<file path="config.mk">
export PLATFORM = asap7
export DESIGN_NAME = bram_rd_arbiter
export DESIGN_NICKNAME = d
export VERILOG_FILES = /design/src/rtl/bram_rd_arbiter_pkg.sv /design/src/rtl/bram_rd_arbiter_tag_pipe.sv /design/src/rtl/bram_rd_arbiter.sv
export SDC_FILE = /design/constraint.sdc
export NUM_CORES = 1
export LEC_CHECK = 0
export ABC_AREA = 1
export BUFFER_PORTS_ARGS = -buffer_cell BUFx2_ASAP7_75t_R
export CAP_MARGIN = 20
export CELL_PAD_IN_SITES_DETAIL_PLACEMENT = 1
export CELL_PAD_IN_SITES_GLOBAL_PLACEMENT = 2
export CORE_AREA = 1 1 39 39.2
export CORNER = BC
export CTS_CLUSTER_SIZE = 24
export DETAILED_ROUTE_END_ITERATION = 10
export DIE_AREA = 0 0 40 40.2
export MAX_ROUTING_LAYER = M5
export PLACE_DENSITY_LB_ADDON = 0.2
export SETUP_SLACK_MARGIN = 15.0
export SYNTH_ARGS = -nofsm -noshare
export SYNTH_HDL_FRONTEND = slang
export SYNTH_SLANG_ARGS = --single-unit
</file>
<file path="constraint.sdc">
# times in ps, capacitances in fF
create_clock -name clk -period 488 [get_ports clk]
set_input_delay 24.4 -clock clk [delete_from_list [all_inputs] [get_ports clk]]
set_output_delay 24.4 -clock clk [all_outputs]
set_load 2 [all_outputs]
</file>
<file path="src/rtl/bram_rd_arbiter_pkg.sv">
// Shared types and defaults for the CSR BRAM read-port arbiter.
package bram_rd_arbiter_pkg;

  localparam int ADDR_W_DEF = 20;
  localparam int DATA_W_DEF = 512;

  // One bit is enough to name either traversal engine.
  typedef logic req_id_t;

  localparam req_id_t ID0 = 1'b0;
  localparam req_id_t ID1 = 1'b1;

  // One in-flight read: whether the slot carries a read, and who issued it.
  typedef struct packed {
    logic    valid;
    req_id_t id;
  } rd_tag_t;

endpackage

</file>
<file path="src/rtl/bram_rd_arbiter_tag_pipe.sv">
// Latency-matched {valid, id} shift register that follows each BRAM read
// from its grant edge to the cycle its data appears on the BRAM output.
module rd_tag_pipe
  import bram_rd_arbiter_pkg::*;
#(
  parameter int DEPTH = 2
) (
  input  logic    clk,
  input  logic    rst_n,
  input  rd_tag_t tag_i,
  output rd_tag_t tag_o,
  output logic    busy_o
);

  rd_tag_t [DEPTH-1:0] stage_q;

  // Shift one stage per cycle; no back-pressure, so every stage always moves.
  // NOTE: every stage is reset (not just stage 0) so that reads in flight at
  // reset are dropped instead of surfacing as stale rvalids after release.
  always_ff @(posedge clk or negedge rst_n) begin
    if (!rst_n) begin
      stage_q <= '0;
    end else begin
      // NOTE: non-blocking assignments make every stage sample its neighbour's
      // pre-edge value, which is what makes this a shift register at all.
      stage_q[0] <= tag_i;
      for (int i = 1; i < DEPTH; i++) begin
        stage_q[i] <= stage_q[i-1];
      end
    end
  end

  assign tag_o = stage_q[DEPTH-1];

  // Busy whenever any stage carries a live read.
  always_comb begin
    busy_o = 1'b0;
    for (int i = 0; i < DEPTH; i++) begin
      busy_o = busy_o | stage_q[i].valid;
    end
  end

endmodule

</file>
<file path="src/rtl/bram_rd_arbiter.sv">
// Two-requester round-robin arbiter for the single read port of the 512-bit
// CSR BRAM. Grants combinationally, registers the winning address towards the
// BRAM and routes returning data back to its issuer via a tag pipeline.
// RD_LATENCY is legal in 1..4.
module bram_rd_arbiter
  import bram_rd_arbiter_pkg::*;
#(
  parameter int ADDR_W     = ADDR_W_DEF,
  parameter int DATA_W     = DATA_W_DEF,
  parameter int RD_LATENCY = 1,
  parameter int CNT_W      = 32
) (
  input  logic              clk,
  input  logic              reset,
  input  logic              req0,
  input  logic [ADDR_W-1:0] addr0,
  output logic              gnt0,
  output logic              rvalid0,
  input  logic              req1,
  input  logic [ADDR_W-1:0] addr1,
  output logic              gnt1,
  output logic              rvalid1,
  output logic [DATA_W-1:0] rdata,
  output logic [ADDR_W-1:0] bram_addr,
  input  logic [DATA_W-1:0] bram_dout,
  output logic [CNT_W-1:0]  gnt_cnt0,
  output logic [CNT_W-1:0]  gnt_cnt1,
  output logic              busy
);

  logic              run_q;
  req_id_t           ptr_q, ptr_d;
  logic [ADDR_W-1:0] addr_q, addr_d;
  logic [CNT_W-1:0]  cnt0_q, cnt1_q;
  logic              grant;
  rd_tag_t           tag_in, tag_out;

  // Hold everything quiet in reset and until the first edge after release.
  always_ff @(posedge clk or negedge reset) begin
    if (!reset) run_q <= 1'b0;
    else        run_q <= 1'b1;
  end

  // Pick at most one winner: a lone requester wins, a tie goes to the pointer.
  // NOTE: both outputs get a default before any branch, so no path through the
  // block leaves them unassigned and no latch is inferred.
  always_comb begin
    gnt0 = 1'b0;
    gnt1 = 1'b0;
    if (run_q) begin
      if (req0 && (!req1 || ptr_q == ID0)) gnt0 = 1'b1;
      else if (req1)                       gnt1 = 1'b1;
    end
  end

  assign grant = gnt0 | gnt1;

  // Next pointer favours the loser of this grant; winner's address goes out.
  always_comb begin
    ptr_d  = ptr_q;
    addr_d = addr_q;
    if (gnt0) begin
      ptr_d  = ID1;
      addr_d = addr0;
    end else if (gnt1) begin
      ptr_d  = ID0;
      addr_d = addr1;
    end
  end

  // Pointer and BRAM address register; address only moves on a grant.
  always_ff @(posedge clk or negedge reset) begin
    if (!reset) begin
      ptr_q  <= ID0;
      addr_q <= '0;
    end else begin
      ptr_q  <= ptr_d;
      addr_q <= addr_d;
    end
  end

  // Saturating per-requester grant counters.
  always_ff @(posedge clk or negedge reset) begin
    if (!reset) begin
      cnt0_q <= '0;
      cnt1_q <= '0;
    end else begin
      if (gnt0 && cnt0_q != {CNT_W{1'b1}}) cnt0_q <= cnt0_q + 1'b1;
      if (gnt1 && cnt1_q != {CNT_W{1'b1}}) cnt1_q <= cnt1_q + 1'b1;
    end
  end

  assign tag_in = '{valid: grant, id: gnt1};

  // One extra stage covers the address register in front of the BRAM.
  rd_tag_pipe #(
    .DEPTH (RD_LATENCY + 1)
  ) u_tag_pipe (
    .clk    (clk),
    .rst_n  (reset),
    .tag_i  (tag_in),
    .tag_o  (tag_out),
    .busy_o (busy)
  );

  assign rvalid0   = tag_out.valid && (tag_out.id == ID0);
  assign rvalid1   = tag_out.valid && (tag_out.id == ID1);
  assign rdata     = run_q ? bram_dout : '0;
  assign bram_addr = addr_q;
  assign gnt_cnt0  = cnt0_q;
  assign gnt_cnt1  = cnt1_q;

`ifndef SYNTHESIS
  // A waiting requester must keep its address until it is served or it drops.
  a_addr0_stable: assert property (@(posedge clk) disable iff (!reset)
    (req0 && !gnt0) |=> (!req0 || addr0 == $past(addr0)));
  a_addr1_stable: assert property (@(posedge clk) disable iff (!reset)
    (req1 && !gnt1) |=> (!req1 || addr1 == $past(addr1)));
  a_onehot_gnt: assert property (@(posedge clk) !(gnt0 && gnt1));
`endif

endmodule
</file>
### Word-level counts from Yosys, hierarchy flattened

Cells that the tools add are included.

| cells by class | value |
|---|---|
| mux-type cells | 10 |
| bitwise operators | 4 |
| reduce and logical (&&, ||, !) cells | 8 |
| $add $sub $neg | 2 |
| equal/unequal tests | 2 |

Operators with widths:

| cell | count |
|---|---|
| 512-bit two-way mux | 1 |
| 32-bit by 1-bit adder with 32-bit output, second input constant | 2 |
| 32-bit != test, second input constant | 2 |
| 20-bit two-way mux | 2 |
| 1-bit two-way mux | 7 |
| 1-bit logical AND | 5 |
| 1-bit NOT | 2 |
| 1-bit bitwise OR | 2 |
| 2-bit nonzero test | 1 |
| 1-bit logical NOT | 1 |
| 1-bit logical OR | 1 |

| storage, ports and cells | value |
|---|---|
| input bits | 556 |
| output and inout bits | 601 |
| register bits | 90 |
| logic and storage cells | 35 |

### Logic depth before layout (Yosys ltp)

Gate-level depths: netlist (run 1).

| depth | value |
|---|---|
| depth in word-level cells | 7 |
| gate-level depth with buffers | 9 |
| depth with buffers taken out | 9 |

### Modules after synthesis

From an unflattened synthesis (run 1), not the netlist that was laid out.

| unflattened totals | value |
|---|---|
| cell total of the unflattened synthesis | 1,303 |
| area total of the unflattened synthesis | 143.132 µm² |

By module, submodules not included:

| module | sequential area each (µm²) | area each (µm²) | cells an instance | instances |
|---|---|---|---|---|
| bram_rd_arbiter | 32.601 | 141.091 | 1,291 | 1 |
| rd_tag_pipe | 1.516 | 2.041 | 12 | 1 |

### Worst setup path before layout (run 1)

Ideal clock, no wire load.

| timing path | value |
|---|---|
| path kind | flip-flop to flip-flop |
| start point | register cnt1_q[0], in the netlist gnt_cnt1[0] |
| end point | register cnt1_q[9], in the netlist gnt_cnt1[9] |
| path buffers | 1 |
| stages on the path, launching flop included | 9 |
| required time | 473.3 ps |
| path slack | 269.4 ps |
| period minus slack after synthesis | 218.6 ps |
| arrival | 203.9 ps |
| setup time | 14.7 ps |
| cells stage by stage | DFFASRHQNx1 NOR2x2 NAND2x2 NOR2x2 AND2x2 NAND2x2 BUFx6f NAND2x1 XOR2x2 |

| between the ends | value |
|---|---|
| word-level cells in the longest chain between the ends | 2 |
| elaborated cells between the ends (all ways) | 3 |
| classes of those cells | 1 x add/sub; 1 x eq/ne; 1 x reduce/logical |

Ends and longest elaborated chain:

| item | line | source |
|---|---|---|
| start, declared | bram_rd_arbiter.sv:34 | `logic [CNT_W-1:0] cnt0_q, cnt1_q;` |
| start signal, assigned | bram_rd_arbiter.sv:89 | `if (gnt1 && cnt1_q != {CNT_W{1'b1}}) cnt1_q <= cnt1_q + 1'b1;` |
| parallel branches: the longest is 2 deep, another holds 32-bit by 1-bit adder with 32-bit output | - |  |

Several ways; the timed one is not identified.
A chain may end at the register's enable or synchronous reset.

### Final worst setup path (run 1)

| timing path | value |
|---|---|
| start point | register run_q |
| end point | output port rdata[172] |

| between the ends | value |
|---|---|
| word-level cells in the longest chain between the ends | 1 |

Ends and longest elaborated chain:

| item | line | source |
|---|---|---|
| start, declared | bram_rd_arbiter.sv:31 | `logic run_q;` |
| start signal, assigned | bram_rd_arbiter.sv:40 | `if (!reset) run_q <= 1'b0;` |
| start signal, assigned | bram_rd_arbiter.sv:41 | `else run_q <= 1'b1;` |
| 512-bit two-way mux | bram_rd_arbiter.sv:108 | `assign rdata = run_q ? bram_dout : '0;` |
| end, declared | bram_rd_arbiter.sv:23 | `output logic [DATA_W-1:0] rdata,` |

No other way between the ends.

==> results_dict.tcl, run 1 <==
set metrics [dict create \
    run_status "complete, no violations" \
    grt_overflow_total 0 \
    yosysSeqAreaShare_pct 24.16 \
    viasPerCell 6.717 \
    layout_common_cells "BUFx2, AND2x2, NAND2x1, NOR2x1, INVx1" \
    drt_iter0_drc 248 \
    synth_top_area_share_pct 33.15 \
    port_buffers 1156 \
    startpoint_type "flop" \
    setup_viol 0 \
    crit_fanout 81 \
    ys_warn_count 1 \
    slowest_delay_ps 61 \
    cap_violations 0 \
    clock_skew_ps 5.249 \
    die_area_mm2 0.001608 \
    grt_pass1_wl_mm 22.02 \
    fin_hold_ws_ps 3.575 \
    vdd_ir_drop_max_v 0.001683 \
    die_y_um 40.20 \
    ys_ff_latch 90 \
    crit_chain "INVx3 > BUFx3 > AND2x2 > BUFx2" \
    grt_start_max_net_pins 94 \
    rows 141 \
    clockBufferDepth 2 \
    core_mm2 0.001445 \
    drt-pass1-iter-count 4 \
    tightestPinTransition_ps 206.7 \
    drc 0 \
    wirelength_mm 18.51 \
    hold_viol 0 \
    slew_headroom_pct 35.40 \
    netlist_area_um2 141.2 \
    fin_tns_setup_ps 0 \
    ant_nets 0 \
    drive_above_1_share_pct 72.55 \
    end_kind "primary output" \
    synth_cells 1278 \
    layout_commonest_cell "BUFx2" \
    ff2ff_path_depth 7 \
    clk_pin_slew_ps 17 \
    worstSetupPathType "reg -> out" \
    holdPathStages 3 \
    cts_buffers 9 \
    synthTopCellsByArea "AND2x2, DFFASRHQNx1, NAND2x1, NOR2x1, XOR2x2" \
    ioPinCount 1157 \
    place_hpwl_mm 16.99 \
    syn2layout_area_growth_pct 70.81 \
    ff2ff_setup_slack_ps 174 \
    min_period_ps 344.1 \
    max_freq_mhz 2906 \
    whs_endpoint "bram_addr[13]" \
    reg2reg_from "ptr_q" \
    dpl.cell_count 2816 \
    clkSinkCount 90 \
    htreeDepth 3 \
    syn-mean-instance-area_um2 0.1105 \
    power_density_mw_per_mm2 5429 \
    critPathArrivalTime_ps 320 \
    drv_slew 0 \
    slowest_stage "DFFASRHQNx1" \
    cts_root_buf "BUFx8" \
    synth_top_cell_by_area "AND2x2" \
    gp_congestion 0.9454 \
    post_drt_wl_per_cell_um 6.455 \
    fin_crit_sh_pct 70.51 \
    grt.total_usage_pct 17.20 \
    stdcell_count 2867 \
    die_x_um 40 \
    total_leakage_power_uw 0.1496 \
    start_util_pct 9.770 \
    synthDistinctLibCells 29 \
    clk_latency_ps 49 \
    rsz0062_at_grt "no" \
    hold_start "addr0[13]" \
    timing.rr.end "bram_addr[0]" \
    num_antenna_cells 0 \
    hp-class "in -> reg" \
    grt_pass1_vias 16909 \
    fin_nets 3065 \
    cts_tree "built" \
    num_vias 19257 \
    cp_data_required_time_ps 464 \
]
critical path: cells and delay by family, from the launching register on:
family,cells,cell delay [ps]
AND/OR/NAND/NOR,1,43
buffers and inverters,3,117
flip-flops,1,61
flip-flops by register name, indices dropped and copies added (netlist names):
register and flops:
run_q 1, u_tag_pipe.stage_q 2, gnt_cnt1 32, bram_addr 20, u_tag_pipe.tag_o 2, ptr_q 1, gnt_cnt0 32
cells in the mapped netlist, drive strengths merged:
library cell	n
BUF	71
OA21	1
NAND2	139
OR2	7
DFFASRHQN	90
XOR2	41
AO221	4
TIEHI	1
OAI22	4
NOR3	11
AND3	15
AND5	1
AND2	535
AOI21	20
AO21	12
AO22	7
AOI211	1
NAND3	16
OAI21	37
AOI22	2
NOR2	146
INV	116
OA22	1
area by class of cell:
| type | instances | area (µm²) |
|---|---|---|
| clock buffers | 9 | 1.575 |
| tie cells | 91 | 3.980 |
| clock inverters | 7 | 1.837 |
| repair buffers | 1201 | 87.99 |
| flip-flops and latches | 90 | 34.12 |
| multi-input cells | 1000 | 96.23 |
| well taps | 353 | 10.29 |
| fillers | 7293 | 1204 |
| inverters | 116 | 5.147 |
report_power, final:
part / leakage (µW) / total, µW / internal, µW / switching [µW]
combinational: 0.138 / 758 / 350 / 408
clock: 0.00201 / 234 / 96.9 / 137
sequential: 0.00994 / 317 / 263 / 54.1
total: 0.150 / 1310 / 710 / 599
metal layers:
layer | vias up | GRT usage, % | wire length, µm
M1 | 6177 | - | -
M2 | 10493 | 31.85 | 8156
M3 | 1936 | 17.57 | 5747
M4 | 651 | 10.06 | 2781
M5 | 0 | 7.555 | 1820
M6 | 0 | - | 0
M7 | - | - | 0
worst max path at each step:
stage                     cells past startpoint         from       endpoint
after global routing                          4        run_q     rdata[437]
after floorplan                               8  gnt_cnt1[0]    gnt_cnt1[9]
final                                         4        run_q     rdata[172]
after CTS                                     4        run_q     rdata[111]
after global placement                        8         req1  bram_addr[19]
after detailed placement                      8         req1   bram_addr[0]
kinds of logic (layout without fill, tap and decap cells):
family | after synthesis | count (layout) | synth area share, %
simple gates | 870 | 870 | 56.06
flops | 90 | 90 | 24.16
buf+inv | 187 | 1333 | 7.652
other cells | 1 | 91 | 0.03098
compound gates | 89 | 89 | 7.435
xor+xnor | 41 | 41 | 4.657
through the flow:
step                      area (µm²)  utilization (%)  setup WS [ps]  total power [µW]
after floorplan                145.1                -          269.4             695.2
after global placement         235.2            16.27          175.1              1077
after detailed placement       235.2            16.27          175.5              1075
after CTS                      240.8            16.66          151.6              1328
after global routing           241.2            16.69          123.1              1369
final                          241.2            16.69          143.9              1309
timing repair:
item	in CTS	in global routing
hold buffers	30	5
resized for setup	0	0
hold endpoints to repair	39	4
setup buffers	0	0
setup endpoints to repair	0	0
(Power assumes the default switching activity.)
==> run 2: changes to the inputs <==
ABC_AREA = 0   (was 1)
CORE_AREA = 1 1 38.4 38.6   (was 1 1 39 39.2)
DIE_AREA = 0 0 39.4 39.6   (was 0 0 40 40.2)
clock period = 320 ps   (was 488 ps; I/O delays follow)
==> run 2 against run 1 <==
Power increased by 42%. Global-route usage decreased by 2.3 points. Worst hold slack improved by 0.28 ps. Via count decreased by 13%. Cell area decreased by 9.1%. Non-clock buffer count increased by 33. Critical endpoint is now gnt_cnt1[8]. Largest cell class is now non-clock buffers. Largest power group unchanged.
==> results_dict.tcl, run 2 <==
set metrics [dict create \
    syn-mean-instance-area_um2 0.1145 \
    clk_pin_slew_ps 16 \
    end_kind "flop" \
    seq_power_share_pct 26.8 \
    num_vias 16786 \
    rows 138 \
    vdd_ir_drop_max_v 0.003361 \
    clockBufferDepth 2 \
    power_density_mw_per_mm2 8452 \
    drive_above_1_share_pct 81.62 \
    ff_latch_area_um2 34.12 \
    busiest_layer "M2" \
    cts_root_buf "BUFx8" \
    gp_congestion 1.056 \
    startpoint_type "flop" \
    n_fill_cell 6873 \
    place_area_um2 210.1 \
    cp-endpoint "gnt_cnt1[8]" \
    crit_fanout 11 \
    sw_frac_of_total_pct 40.21 \
    min_period_ps 282.9 \
    core_mm2 0.001392 \
    start_util_pct 8.304 \
    synthDistinctLibCells 33 \
    grtUsagem2_pct 22.25 \
    ant_nets 0 \
    die_area_mm2 0.001560 \
    syn2layout_area_growth_pct 89.62 \
    ys_warn_count 1 \
    wirelength_mm 15.53 \
    reg2reg_from "gnt_cnt1[7]" \
    grt_start_max_net_pins 153 \
    hold_viol 0 \
    die_y_um 39.60 \
    rsz0062_at_grt "no" \
    comb_power_share_pct 55.0 \
    tightestPinTransition_ps 148.4 \
    grt.total_usage_pct 14.87 \
    timing.rr.end "gnt_cnt1[8]" \
    fin_crit_sh_pct 88.42 \
    max_freq_mhz 3534 \
    grt_pass1_vias 15768 \
    die_x_um 39.40 \
    ioPinCount 1157 \
    ff2ff_path_depth 6 \
    clock_power_share_pct 18.2 \
    critPathArrivalTime_ps 314 \
    synth.most_common_cell "AND2x2" \
    clkSinkCount 90 \
    synth_top_area_share_pct 40.03 \
    ys_ff_latch 90 \
    worstSetupPathType "reg -> reg" \
    total_leakage_power_uw 0.1414 \
    finalInstanceArea_um2 219.2 \
    cp_data_required_time_ps 351 \
    intPower_uw 1108 \
    grtUsagem4_pct 13.87 \
    netlist_area_um2 115.6 \
    fin_nets 2831 \
    port_buffers 1156 \
    synthTopCellsByArea "AND2x2, DFFASRHQNx1, XNOR2x2, BUFx2, INVx1" \
    place_hpwl_mm 14.61 \
    cts_tree "built" \
    drv_slew 0 \
    multiInputGateArea_um2 72.49 \
    setup_viol 0 \
    drt_iter0_drc 166 \
    post_drt_wl_per_cell_um 5.912 \
    drt-pass1-iter-count 4 \
    grt_pass1_wl_mm 18.78 \
    hp-class "in -> reg" \
    layout_common_cells "BUFx2, AND2x2, INVx1, TIEHIx1, DFFASRHQNx1" \
    synth_common_cells "AND2x2, INVx1, DFFASRHQNx1" \
    grt_overflow_total 0 \
    yosysSeqAreaShare_pct 29.51 \
    grt_util_m3_pct 16.22 \
    viasPerCell 6.392 \
    synth_top_cell_by_area "AND2x2" \
    p_switching_uw 745.1 \
    ff2ff_setup_slack_ps 37 \
    run_status "complete, no violations" \
    clock_skew_ps 4.240 \
    num_antenna_cells 0 \
    cts_buffers 9 \
    cap_violations 0 \
    ys.flop_type "DFFASRHQNx1" \
    fin_tns_setup_ps 0 \
    synthArstFlopShare_pct 100.0 \
    slew_headroom_pct 53.62 \
    htreeDepth 3 \
    drc 0 \
    synth_cells 1010 \
    clk_latency_ps 44 \
    layout_commonest_cell "BUFx2" \
    crit_path_start "gnt_cnt1[7]" \
]
run 2: cell count changes in the layout (fill, tap and decap cells not counted), moves of 21 or more:
cell,previous run,this run
OR3x1,0,21
AND2x2,535,512
NAND2x1,134,17
OR4x1,0,27
OAI21x1,37,12
BUFx2,1191,1213
XOR2x2,41,0
NOR2x1,133,12
XNOR2x2,0,39
run 2: worst max-delay path: stages, from the launching register on:
cell and delay, ps:
DFFASRHQNx1 61, OR5x1 40, OR5x1 46, NOR3x1 39, OR2x2 36, NOR2x1 21, XNOR2x2 26
run 2: how the worst min path moves through the flow:
stage,start,end,slack (ps),cells past startpoint
2_1_floorplan,reset,bram_addr[0],-0.9,0
3_3_place_gp,u_tag_pipe.stage_q[0],u_tag_pipe.tag_o[0],31,1
3_5_place_dp,u_tag_pipe.stage_q[0],u_tag_pipe.tag_o[0],32,1
4_1_cts,reset,bram_addr[12],1,2
5_1_grt,addr0[16],bram_addr[16],1,4
6_report,addr0[16],bram_addr[16],4,4
run 2: what timing repair did:
item                                    in CTS  in global routing
gates cloned                                 0                  3
hold endpoints to repair                    52                  2
endpoints found under the setup margin       4                157
setup buffers                                0                  1
gates resized for setup                      3                 15
hold buffers                                56                  1
pin swaps                                    2                  5
run 2: through the flow:
| stage | power, µW | utilization, % | cells | hold slack [ps] | setup WS, ps |
|---|---|---|---|---|---|
| 2_1_floorplan | 959.3 | - | 1100 | -0.9035 | 64.91 |
| 3_3_place_gp | 1509 | 15.09 | 2546 | 31.38 | 37.35 |
| 3_5_place_dp | 1512 | 15.09 | 2546 | 32.38 | 35.05 |
| 4_1_cts | 1877 | 15.57 | 2618 | 1.493 | 11.64 |
| 5_1_grt | 1928 | 15.75 | 2626 | 0.9752 | 23.80 |
| 6_report | 1853 | 15.75 | 2626 | 3.859 | 37.07 |
run 2: cells by family after synthesis:
group | after synthesis | synth area share [%]
AOI/OAI and AO/OA | 57 | 6.003
xor gates and xnor gates | 42 | 5.864
DFF | 90 | 29.51
other | 1 | 0.03783
and+or+nand+nor | 643 | 49.97
buffers and inverters | 177 | 8.613
run 2: power by group through the flow:
stage                     Clock (µW)  Combinational, µW  Sequential [µW]
after floorplan                    0                466              494
after global placement             0               1000              504
after detailed placement           0               1010              506
after CTS                        348               1030              497
after global routing             360               1070              502
final                            337               1020              497
run 2: cell type report:
class / instances / area share [%]
Timing Repair Buffer: 1234 / 41.72
Multi-Input combinational cell: 742 / 33.07
Sequential cell: 90 / 15.56
Tap cell: 346 / 4.602
Inverter: 107 / 2.155
Tie cell: 91 / 1.816
Clock buffer: 10 / 0.8246
Clock inverter: 6 / 0.2594
run 2: metal layers:
metal  up-vias  wire length, µm
M2        8659             5536
M7           -                0
M5           0             1473
M3        1889             5010
M1        5516                -
M4         722             3506
M6           0                0
